### config.mk
export PLATFORM = asap7
export DESIGN_NAME = alu_share_arb
export DESIGN_NICKNAME = d
export VERILOG_FILES = /design/src/rtl/alu_share_arb.sv
export SDC_FILE = /design/constraint.sdc
export NUM_CORES = 1
export LEC_CHECK = 0
export BUFFER_PORTS_ARGS = -buffer_cell BUFx3_ASAP7_75t_R
export CAP_MARGIN = 15
export CORE_MARGIN = 1
export CORE_UTILIZATION = 52
export CORNER = BC
export DETAILED_ROUTE_END_ITERATION = 12
export MAX_ROUTING_LAYER = M5
export PLACE_DENSITY = 0.95
export SLEW_MARGIN = 0
export SYNTH_ARGS = -nofsm -noshare
export SYNTH_HDL_FRONTEND = slang
export SYNTH_SLANG_ARGS = --single-unit
### constraint.sdc
# times in ps, capacitances in fF
create_clock -name clk -period 265 [get_ports clk]
set_input_delay 53 -clock clk [delete_from_list [all_inputs] [get_ports clk]]
set_output_delay 53 -clock clk [all_outputs]
set_load 0.5 [all_outputs]
### src/rtl/alu_share_arb.sv
// Round-robin arbiter/sequencer that time-shares one ALU32 between two requesters.
// Optional macro ALU_SHARE_ILLEGAL_OP_EN: illegal opcodes bypass the ALU and return rsp_err.
module alu_share_arb #(
  parameter int XLEN = 32
) (
  input  logic            clk,
  input  logic            rst,
  input  logic            req0_valid,
  output logic            req0_ready,
  input  logic [3:0]      req0_op,
  input  logic [XLEN-1:0] req0_a,
  input  logic [XLEN-1:0] req0_b,
  input  logic            req1_valid,
  output logic            req1_ready,
  input  logic [3:0]      req1_op,
  input  logic [XLEN-1:0] req1_a,
  input  logic [XLEN-1:0] req1_b,
  output logic [XLEN-1:0] alu_in0,
  output logic [XLEN-1:0] alu_in1,
  output logic [3:0]      alu_op,
  input  logic [XLEN-1:0] alu_out,
  input  logic            alu_of,
  output logic            rsp_valid,
  input  logic            rsp_ready,
  output logic            rsp_id,
  output logic [XLEN-1:0] rsp_data,
  output logic            rsp_of,
  output logic            rsp_zero,
  output logic            rsp_err
);

  typedef enum logic [1:0] {
    ST_IDLE = 2'd0,
    ST_EXEC = 2'd1,
    ST_RESP = 2'd2
  } state_t;

  localparam logic [3:0] OP_ADD = 4'b0100;
  localparam logic [3:0] OP_SUB = 4'b0101;

  // Handshakes: a request transfers on the rising edge where reqN_valid && reqN_ready;
  // the response transfers where rsp_valid && rsp_ready, and rsp_* hold until then.

  state_t          state_q, state_d;
  logic            ptr_q, ptr_d;
  logic            id_q, id_d;
  logic [3:0]      alu_op_q, alu_op_d;
  logic [XLEN-1:0] alu_in0_q, alu_in0_d;
  logic [XLEN-1:0] alu_in1_q, alu_in1_d;
  logic            rsp_valid_q, rsp_valid_d;
  logic [XLEN-1:0] rsp_data_q, rsp_data_d;
  logic            rsp_of_q, rsp_of_d;
  logic            rsp_zero_q, rsp_zero_d;

  logic            grant0, grant1;
  logic            accept;
  logic            acc_id;
  logic [3:0]      acc_op;
  logic [XLEN-1:0] acc_a, acc_b;
  logic            acc_illegal;

  // Both valid: the pointer picks; a lone requester always wins.
  always_comb begin
    grant0 = req0_valid & (~req1_valid | ~ptr_q);
    grant1 = req1_valid & (~req0_valid |  ptr_q);
  end

  always_comb begin
    accept = req0_ready | req1_ready;
    acc_id = req1_ready;
    acc_op = req1_ready ? req1_op : req0_op;
    acc_a  = req1_ready ? req1_a  : req0_a;
    acc_b  = req1_ready ? req1_b  : req0_b;
  end

`ifdef ALU_SHARE_ILLEGAL_OP_EN
  logic rsp_err_q, rsp_err_d;

  always_comb begin
    case (acc_op)
      4'b0001, 4'b0010, 4'b0011, 4'b0100, 4'b0101, 4'b0110, 4'b0111,
      4'b1000, 4'b1001, 4'b1100, 4'b1101: acc_illegal = 1'b0;
      default:                            acc_illegal = 1'b1;
    endcase
  end
`else
  always_comb acc_illegal = 1'b0;
`endif

  // FSM: state register
  always_ff @(posedge clk) begin
    if (rst) begin
      state_q <= ST_IDLE;
    end else begin
      state_q <= state_d;
    end
  end

  // FSM: next state
  always_comb begin
    state_d = state_q;
    case (state_q)
      ST_IDLE: if (accept) state_d = acc_illegal ? ST_RESP : ST_EXEC;
      ST_EXEC: state_d = ST_RESP;
      ST_RESP: if (rsp_ready) state_d = ST_IDLE;
      default: state_d = ST_IDLE;
    endcase
  end

  // FSM: outputs
  always_comb begin
    req0_ready = (state_q == ST_IDLE) & grant0 & ~rst;
    req1_ready = (state_q == ST_IDLE) & grant1 & ~rst;
  end

  always_comb begin
    ptr_d       = ptr_q;
    id_d        = id_q;
    alu_op_d    = alu_op_q;
    alu_in0_d   = alu_in0_q;
    alu_in1_d   = alu_in1_q;
    rsp_valid_d = rsp_valid_q;
    rsp_data_d  = rsp_data_q;
    rsp_of_d    = rsp_of_q;
    rsp_zero_d  = rsp_zero_q;
`ifdef ALU_SHARE_ILLEGAL_OP_EN
    rsp_err_d   = rsp_err_q;
`endif
    case (state_q)
      ST_IDLE: begin
        if (accept) begin
          ptr_d = ~acc_id;
          id_d  = acc_id;
          if (acc_illegal) begin
            // Illegal op: answer immediately, leaving the ALU inputs untouched.
            rsp_valid_d = 1'b1;
            rsp_data_d  = '0;
            rsp_of_d    = 1'b0;
            rsp_zero_d  = 1'b0;
`ifdef ALU_SHARE_ILLEGAL_OP_EN
            rsp_err_d   = 1'b1;
`endif
          end else begin
            alu_op_d  = acc_op;
            alu_in0_d = acc_a;
            alu_in1_d = acc_b;
          end
        end
      end
      ST_EXEC: begin
        // Flags are qualified by opcode; zero is only meaningful for a compare/subtract.
        rsp_valid_d = 1'b1;
        rsp_data_d  = alu_out;
        rsp_of_d    = alu_of & ((alu_op_q == OP_ADD) | (alu_op_q == OP_SUB));
        rsp_zero_d  = (alu_op_q == OP_SUB) & (alu_out == '0);
`ifdef ALU_SHARE_ILLEGAL_OP_EN
        rsp_err_d   = 1'b0;
`endif
      end
      ST_RESP: begin
        if (rsp_ready) rsp_valid_d = 1'b0;
      end
      default: ;
    endcase
  end

  always_ff @(posedge clk) begin
    if (rst) begin
      ptr_q       <= 1'b0;
      id_q        <= 1'b0;
      alu_op_q    <= 4'b0000;
      alu_in0_q   <= '0;
      alu_in1_q   <= '0;
      rsp_valid_q <= 1'b0;
      rsp_data_q  <= '0;
      rsp_of_q    <= 1'b0;
      rsp_zero_q  <= 1'b0;
`ifdef ALU_SHARE_ILLEGAL_OP_EN
      rsp_err_q   <= 1'b0;
`endif
    end else begin
      ptr_q       <= ptr_d;
      id_q        <= id_d;
      alu_op_q    <= alu_op_d;
      alu_in0_q   <= alu_in0_d;
      alu_in1_q   <= alu_in1_d;
      rsp_valid_q <= rsp_valid_d;
      rsp_data_q  <= rsp_data_d;
      rsp_of_q    <= rsp_of_d;
      rsp_zero_q  <= rsp_zero_d;
`ifdef ALU_SHARE_ILLEGAL_OP_EN
      rsp_err_q   <= rsp_err_d;
`endif
    end
  end

  assign alu_op    = alu_op_q;
  assign alu_in0   = alu_in0_q;
  assign alu_in1   = alu_in1_q;
  assign rsp_valid = rsp_valid_q;
  assign rsp_id    = id_q;
  assign rsp_data  = rsp_data_q;
  assign rsp_of    = rsp_of_q;
  assign rsp_zero  = rsp_zero_q;
`ifdef ALU_SHARE_ILLEGAL_OP_EN
  assign rsp_err   = rsp_err_q;
`else
  assign rsp_err   = 1'b0;
`endif

endmodule

==> qor.csv, run 1 <==
metric;value;unit
fin util;71.3;%
Max Cap Viol;0;
CP Cell Sequence;AND2x2 -> OR5x1 -> INVx2 -> BUFx3;
DRT Wirelength;1970;microns
Post CTS Setup Buffer Count;0;
Slew Viols, Final;0;
Cell Rows;44;
number of global-route vias before repair;6294;
Worst Setup Path Type;reg -> out;
total vias in the final route;6567;
maximum vdd drop;4550;uV
post-DR wirelength/cell;2.11;microns
post-synthesis compound-gate area fraction;31.1;%
critical path's slowest cell;DFFHQNx1;
IO Port Bufs;279;
Worst EP arrival;191;ps
M2 WL;672;microns
R2R setup slack;54;ps
post_cts resized;0;
M4 wire length;296;microns
post-synthesis adder-cell area fraction;0;%
CTS sink cnt;107;
CTS Root Cell;BUFx4;
main combinational cell family by area after synthesis;compound AO/OA/AOI/OAI gates;
post-route ant nets;0;
Setup Total Neg Slack;0;ps
die height;14.0;microns
hold buffers post-CTS;0;
Synth Register Bits;107;
crit-path max FO;10;
Ys Warns;1;
RSZ-0062 raised after global routing;false;
CTS Buf Count;9;
Synth Cell Area;74.8;sq um
I/O pin count;281;
Final Hold Fails;0;
Mapped Nets;764;
Seq/Total Area, Yosys;41.7;%
post-synthesis cell count;590;
Simple-Gate Fraction of Synth Area;14.7;%
Die Span X;14.0;microns
CP required;212;ps
Setup Skew;3.04;ps
Starting Density;52.8;%
Hold Startpoint;rst;
Clk Latency, worst-skew pair;49;ps
Placed Area;99.2;sq um
DRC Markers;0;
final instance area;101;sq um
Starting DRT DRC Count;163;
NumNets Final;1014;
worst slew pin tran;129;ps
worst-case clock buffer depth;2;
r2r worst-path depth;5;
Final Total Pwr;1490;uW
Mean Syn Cell Area;0.127;sq um
commonest non-fill, non-tap cell in the layout;BUFx3;
largest net degree at the start of global routing;60;
RR Endpoint;alu_in0[4];
Worst setup SP type;register;
total grt overflow;0;
WHS Endpoint;rsp_zero;
Clk pin slew, worst setup/hold paths;21;ps
leakage;0.0649;uW
RePlAce Congestion;0.626;
commonest cells after routing, fill and taps aside;BUFx3 (286), INVx1 (107), DFFHQNx1 (107);
area grow syn2layout;35.0;%
Hold Crit Class;in -> reg;
H-Tree Depth;3;
Max Freq;4.10;GHz
dpl ws;42.0;ps
period utilization;92.0;%
xor/xnor cell area share of the yosys netlist;0;%
core area;142;sq um
worst r2r src;state_q[0];
routed wl M3;829;microns
die area;196;sq um
DRT Pass-1 Iters;4;
antenna diode count;0;
ratio of cells with drive above 1 in the final layout;52.3;%
P per Cell Area;14800;nW/um^2
DR vias/cell;7.05;
GRT Overall Usage;15.6;%
CTS tree;done;
Crit. End Element;primary output;
Setup WS post-layout;21.2;ps
crit path time final;244;ps
uppermost routed layer;M5;
Hold Crit Depth;3;
post-DP HPWL;1510;microns
Setup-failing EPs final;0;
Fill cells;682;
Cell variety after synth;23;
first-pass GRT wire length;3030;microns
CP max stage delay;44;ps
status;finished, final reports clean;
Max-slew headroom;59.8;%
worst max-delay path, delay by kind of cell, from the launching register on:
kind	cells	cell delay, ps
buffers and inverters	2	39
AND/OR/NAND/NOR	2	57
flip-flops	1	44
area by class of cell:
class	count	area, sq um	area share, %
tap	88	2.57	2.54
multi-input combinational	316	34.3	33.9
inverter	111	4.91	4.86
sequential	107	31.2	30.9
tie	1	0.0437	0.0433
timing repair buffer	294	26.2	25.9
clock buffer	14	1.85	1.83
cells in the mapped netlist:
master	count	area, sq um
OA21x2	71	7.25
AOI21x1	17	1.98
OAI21x1	1	0.117
INVx2	4	0.233
OR5x1	5	0.583
OR3x1	33	2.89
OR4x1	7	0.714
BUFx4f	1	0.117
NOR2x1	52	4.55
BUFx6f	3	0.437
AND3x1	19	1.66
DFFHQNx1	107	31.2
AND2x2	4	0.350
AND5x1	1	0.117
OA31x2	17	3.72
OAI22x1	1	0.146
OR2x2	2	0.175
AO32x1	52	6.07
OA211x2	34	3.97
TIELOx1	1	0.0437
BUFx3	9	0.787
BUFx2	42	3.06
INVx1	107	4.68
metal layers:
layer	vias up	track usage [%]
M7	-	-
M6	0	-
M5	0	6.62
M4	149	5.57
M3	592	21.1
M2	3290	26.1
M1	2536	-
registers in the layout, summed over array words and instances, names as in the netlist:
name	count
alu_in1	32
rsp_valid	1
rsp_zero	1
rsp_of	1
ptr_q	1
state_q	2
rsp_id	1
alu_op	4
alu_in0	32
rsp_data	32
metrics by stage:
stage,hold slack (ps),instances
global placement,46.5,917
CTS,21.7,931
floorplan,45.6,590
detailed placement,47.1,917
global route,20.7,931
finish,23.9,931
worst max path at each step:
stage,from,slack (ps),end
after detailed placement,req0_valid,42,alu_in0[9]
after global placement,req0_valid,43,alu_in0[9]
after floorplan,req0_valid,63,req1_ready
final,ptr_q,21,req1_ready
after global routing,ptr_q,13,req1_ready
after CTS,ptr_q,21,req1_ready
report_power, final:
part,internal [uW],switching [uW],total (uW)
clock network,176,192,368
registers,684,31.6,716
logic,239,169,408
total,1100,392,1490
logic make-up after synthesis:
| group | Yosys count |
|---|---|
| AOI/OAI and AO/OA | 193 |
| and+or+nand+nor | 123 |
| DFF | 107 |
| other | 1 |
| buffers and inverters | 166 |
(Power assumes the default switching activity.)
==> inputs of run 2 (changes only) <==
Settings changed: CELL_PAD_IN_SITES_DETAIL_PLACEMENT set to 0, CELL_PAD_IN_SITES_GLOBAL_PLACEMENT set to 1, CORE_UTILIZATION 52 to 38, PLACE_DENSITY 0.95 to 0.94.
==> qor.csv, run 2 (same netlist as run 1, synthesis figures left out) <==
metric;value;unit
status;finished, final reports clean;
Fill cells;999;
final instance area;102;sq um
fin util;53.1;%
Final Total Pwr;1560;uW
placed instance count;933;
Setup Total Neg Slack;0;ps
DRT Pass-1 Iters;4;
H-Tree Depth;3;
period utilization;93.9;%
number of global-route vias before repair;6359;
leakage;0.0654;uW
CP required;212;ps
core area;193;sq um
commonest cells after routing, fill and taps aside;BUFx3 (291), INVx1 (107), DFFHQNx1 (107);
post-DR wirelength/cell;2.19;microns
GRT Overall Usage;12.5;%
Slew Viols, Final;0;
r2r worst-path depth;7;
CTS Buf Count;9;
worst-case clock buffer depth;2;
CP Cell Sequence;AND2x2 -> OR5x1 -> INVx3 -> BUFx6f -> BUFx3;
total grt overflow;0;
Post-Layout Cell Count;950;
Crit. End Element;primary output;
Setup-failing EPs final;0;
Clk pin slew, worst setup/hold paths;24;ps
die height;16.0;microns
post-route ant nets;0;
P per Cell Area;15200;nW/um^2
Die Span X;16.0;microns
Worst Setup Path Type;reg -> out;
RSZ-0062 raised after global routing;false;
Max Freq;4.02;GHz
commonest non-fill, non-tap cell in the layout;BUFx3;
Cell Rows;51;
NumNets Final;1017;
CP max stage delay;43;ps
Clk Latency, worst-skew pair;50;ps
Worst setup SP type;register;
RePlAce Congestion;0.614;
Setup Skew;3.38;ps
worst slew pin tran;138;ps
die area;257;sq um
CTS sink cnt;107;
Max Cap Viol;0;
Hold Crit Depth;3;
total vias in the final route;6473;
hold buffers post-CTS;0;
I/O pin count;281;
first-pass GRT wire length;3210;microns
Max-slew headroom;57.0;%
Worst EP arrival;196;ps
maximum vdd drop;4750;uV
DRT Wirelength;2080;microns
Hold Crit Class;in -> reg;
DR vias/cell;6.81;
ratio of cells with drive above 1 in the final layout;52.6;%
R2R setup slack;58;ps
CTS tree;done;
Placed Area;99.7;sq um
critical path's slowest cell;DFFHQNx1;
Starting DRT DRC Count;189;
Storage cell area;31.2;sq um
crit-path max FO;12;
multi-input logic area;34.3;sq um
Starting Density;38.9;%
CTS Root Cell;BUFx4;
post-DP HPWL;1580;microns
antenna diode count;0;
Final Hold Fails;0;
crit path time final;249;ps
largest net degree at the start of global routing;63;
DRC Markers;0;
area grow syn2layout;36.7;%
IO Port Bufs;279;
==> run 2: cell types whose count changed in the layout (fill, tap and decap cells not counted) <==
cell	delta
INVx2	-1
BUFx4f	-1
BUFx3	+5
BUFx12	-3
INVx3	+2
INVx5	+2
BUFx24	+2
CKINVDCx6p67	+1
BUFx6f	-2
==> run 2: cell type report <==
class	instances	share of cell area, %
Inverter	111	4.82
Sequential cell	107	30.5
Tie cell	1	0.0428
Multi-Input combinational cell	316	33.5
Clock inverter	4	0.613
Timing Repair Buffer	297	25.7
Tap cell	102	2.91
Clock buffer	12	1.87
==> run 2: final timing paths <==
path / from / to
worst max register to register: ptr_q / alu_in1[2]
worst min register to register: rsp_zero / rsp_zero
worst min-delay path: rst / rsp_zero
worst max-delay path: ptr_q / req1_ready
==> run 2: layer usage <==
layer  global-route usage (%)  vias to the layer above  routed length (microns)
M1                          -                     2544                        -
M2                       20.3                     3237                      778
M3                       16.8                      525                      848
M4                       5.22                      167                      272
M5                       5.48                        0                      184
M6                          -                        0                        0
M7                          -                        -                        0
==> run 2: through the flow <==
stage               setup WS [ps]  hold slack, ps
floorplan                    62.9            45.6
finish                       16.2            22.7
CTS                          1.98            20.3
global route                 9.35            19.4
global placement             35.8            47.4
detailed placement           36.6            47.2
==> run 2: where the power goes <==
group | total [uW] | internal, uW | switching [uW]
clock | 432 | 204 | 228
sequential | 715 | 684 | 30.9
combinational | 410 | 240 | 170
total | 1560 | 1130 | 428
==> run 2: critical path, delay by kind of cell, from the launching register on <==
family | cells | cell delay (ps)
buffers and inverters | 3 | 40
DFF | 1 | 43
and+or+nand+nor | 2 | 59
==> run 2: timing repair <==
item | in CTS | in global routing
setup buffers | 0 | 1
resized for setup | 1 | 0
pin swaps | 0 | 0
setup endpoints to repair | 1 | 1
==> inputs of run 3 (changes only) <==
Clock period 265 ps to 289 ps, I/O delays scaled along.
==> qor.csv, run 3 (same netlist as run 1, synthesis figures left out) <==
metric;value;unit
RR Endpoint;alu_op[1];
worst slew pin tran;135;ps
maximum vdd drop;3710;uV
antenna diode count;0;
crit path time final;260;ps
Clk pwr share;25.5;%
post-DP HPWL;1550;microns
DRT Pass-1 Iters;4;
Clk Latency, worst-skew pair;50;ps
Hold Startpoint;rst;
ratio of cells with drive above 1 in the final layout;52.3;%
Worst EP arrival;202;ps
post_cts resized;0;
Starting Density;38.9;%
commonest non-fill, non-tap cell in the layout;BUFx3;
largest net degree at the start of global routing;57;
r2r worst-path depth;6;
P per Cell Area;13600;nW/um^2
Hold Crit Class;in -> reg;
area grow syn2layout;35.6;%
Worst setup SP type;register;
Worst Setup Path Type;reg -> out;
Max-slew headroom;57.7;%
Buf+Inv Stages, Crit Path;3;
IO Port Bufs;279;
critical path's slowest cell;DFFHQNx1;
Cell Rows;51;
post-DR wirelength/cell;2.20;microns
Max Cap Viol;0;
RePlAce Congestion;0.611;
multi-input logic area;34.3;sq um
crit-path max FO;10;
Max Freq;3.85;GHz
die area;257;sq um
Int Power;989;uW
Setup-failing EPs final;0;
CTS tree;done;
Starting DRT DRC Count;143;
WHS Endpoint;rsp_zero;
Post CTS Setup Buffer Count;0;
Die Span X;16.0;microns
Sw Pwr;392;uW
post-route ant nets;0;
CTS sink cnt;107;
Comb power frac;26.9;%
CTS Root Cell;BUFx4;
worst-case clock buffer depth;2;
status;finished, final reports clean;
H-Tree Depth;3;
leakage;0.0646;uW
Post-Layout Cell Count;945;
GRT Overall Usage;12.5;%
R2R setup slack;61;ps
Fill cells;1019;
total vias in the final route;6418;
Slew Viols, Final;0;
placed instance count;929;
CP required;231;ps
Hold Crit Depth;3;
commonest cells after routing, fill and taps aside;BUFx3 (286), INVx1 (107), DFFHQNx1 (107);
I/O pin count;281;
CTS Buf Count;9;
Setup Skew;2.97;ps
Final Hold Fails;0;
number of global-route vias before repair;6267;
CP Cell Sequence;INVx2 -> OR5x1 -> INVx2 -> BUFx3;
total grt overflow;0;
switching share of power;28.4;%
hold buffers post-CTS;0;
RSZ-0062 raised after global routing;false;
first-pass GRT wire length;3190;microns
die height;16.0;microns
core area;193;sq um
Crit. End Element;primary output;
Clk pin slew, worst setup/hold paths;24;ps
CP delay by family, top;flip-flops;
worst r2r src;state_q[0];
Setup Total Neg Slack;0;ps
CP max stage delay;63;ps
DRC Markers;0;
period utilization;90.0;%
NumNets Final;1012;
Seq pwr share;47.6;%
Storage cell area;31.2;sq um
CP dominant cell by count;INVx2;
DR vias/cell;6.79;
DRT Wirelength;2080;microns
-- run 3: cell type report --
cell class,count,area share [%]
clock buffer,11,1.45
clock inverter,5,0.690
inverter,111,4.84
multi-input combinational,316,33.8
sequential,107,30.7
tap,102,2.93
tie,1,0.0431
timing repair buffer,292,25.5
-- run 3: stage by stage --
| stage | power [uW] | worst slack, ps | util (%) | hold WS (ps) | cell area, sq um |
|---|---|---|---|---|---|
| 3_5_place_dp | 1050 | 56.3 | 51.6 | 47.0 | 99.3 |
| 4_1_cts | 1390 | 28.0 | 52.7 | 24.5 | 101 |
| 5_1_grt | 1420 | 19.2 | 52.7 | 23.5 | 101 |
| 3_3_place_gp | 1050 | 58.2 | 51.6 | 46.5 | 99.3 |
| 2_1_floorplan | 894 | 77.3 | - | 45.6 | 74.8 |
| 6_report | 1380 | 29.0 | 52.7 | 27.3 | 101 |
-- run 3: worst max-delay path by stage --
| stage | start | end | cells past startpoint | slack, ps |
|---|---|---|---|---|
| after floorplan | req0_valid | req1_ready | 5 | 77 |
| after global placement | req0_valid | alu_in1[2] | 7 | 58 |
| after detailed placement | req0_valid | alu_in1[5] | 7 | 56 |
| after CTS | state_q[0] | req1_ready | 4 | 28 |
| after global routing | state_q[0] | req1_ready | 4 | 19 |
| final | state_q[0] | req1_ready | 4 | 29 |
-- run 3: tightest hold or removal path, cell delays in order --
cell     delay [ps]
BUFx3            12
OR2x2            14
OAI22x1           5
-- run 3: metal layers --
metal	wire, microns	vias to the layer above	global-route usage [%]
M1	-	2534	-
M5	191	0	5.85
M2	799	3242	21.2
M4	242	168	4.48
M3	844	474	16.3
M7	0	-	-
M6	0	0	-
-- run 3: power groups by stage --
| stage | clock network (uW) | registers (uW) | logic, uW |
|---|---|---|---|
| after global placement | 0 | 679 | 372 |
| after global routing | 370 | 660 | 389 |
| after floorplan | 0 | 675 | 219 |
| final | 352 | 657 | 372 |
| after detailed placement | 0 | 679 | 372 |
| after CTS | 358 | 657 | 374 |
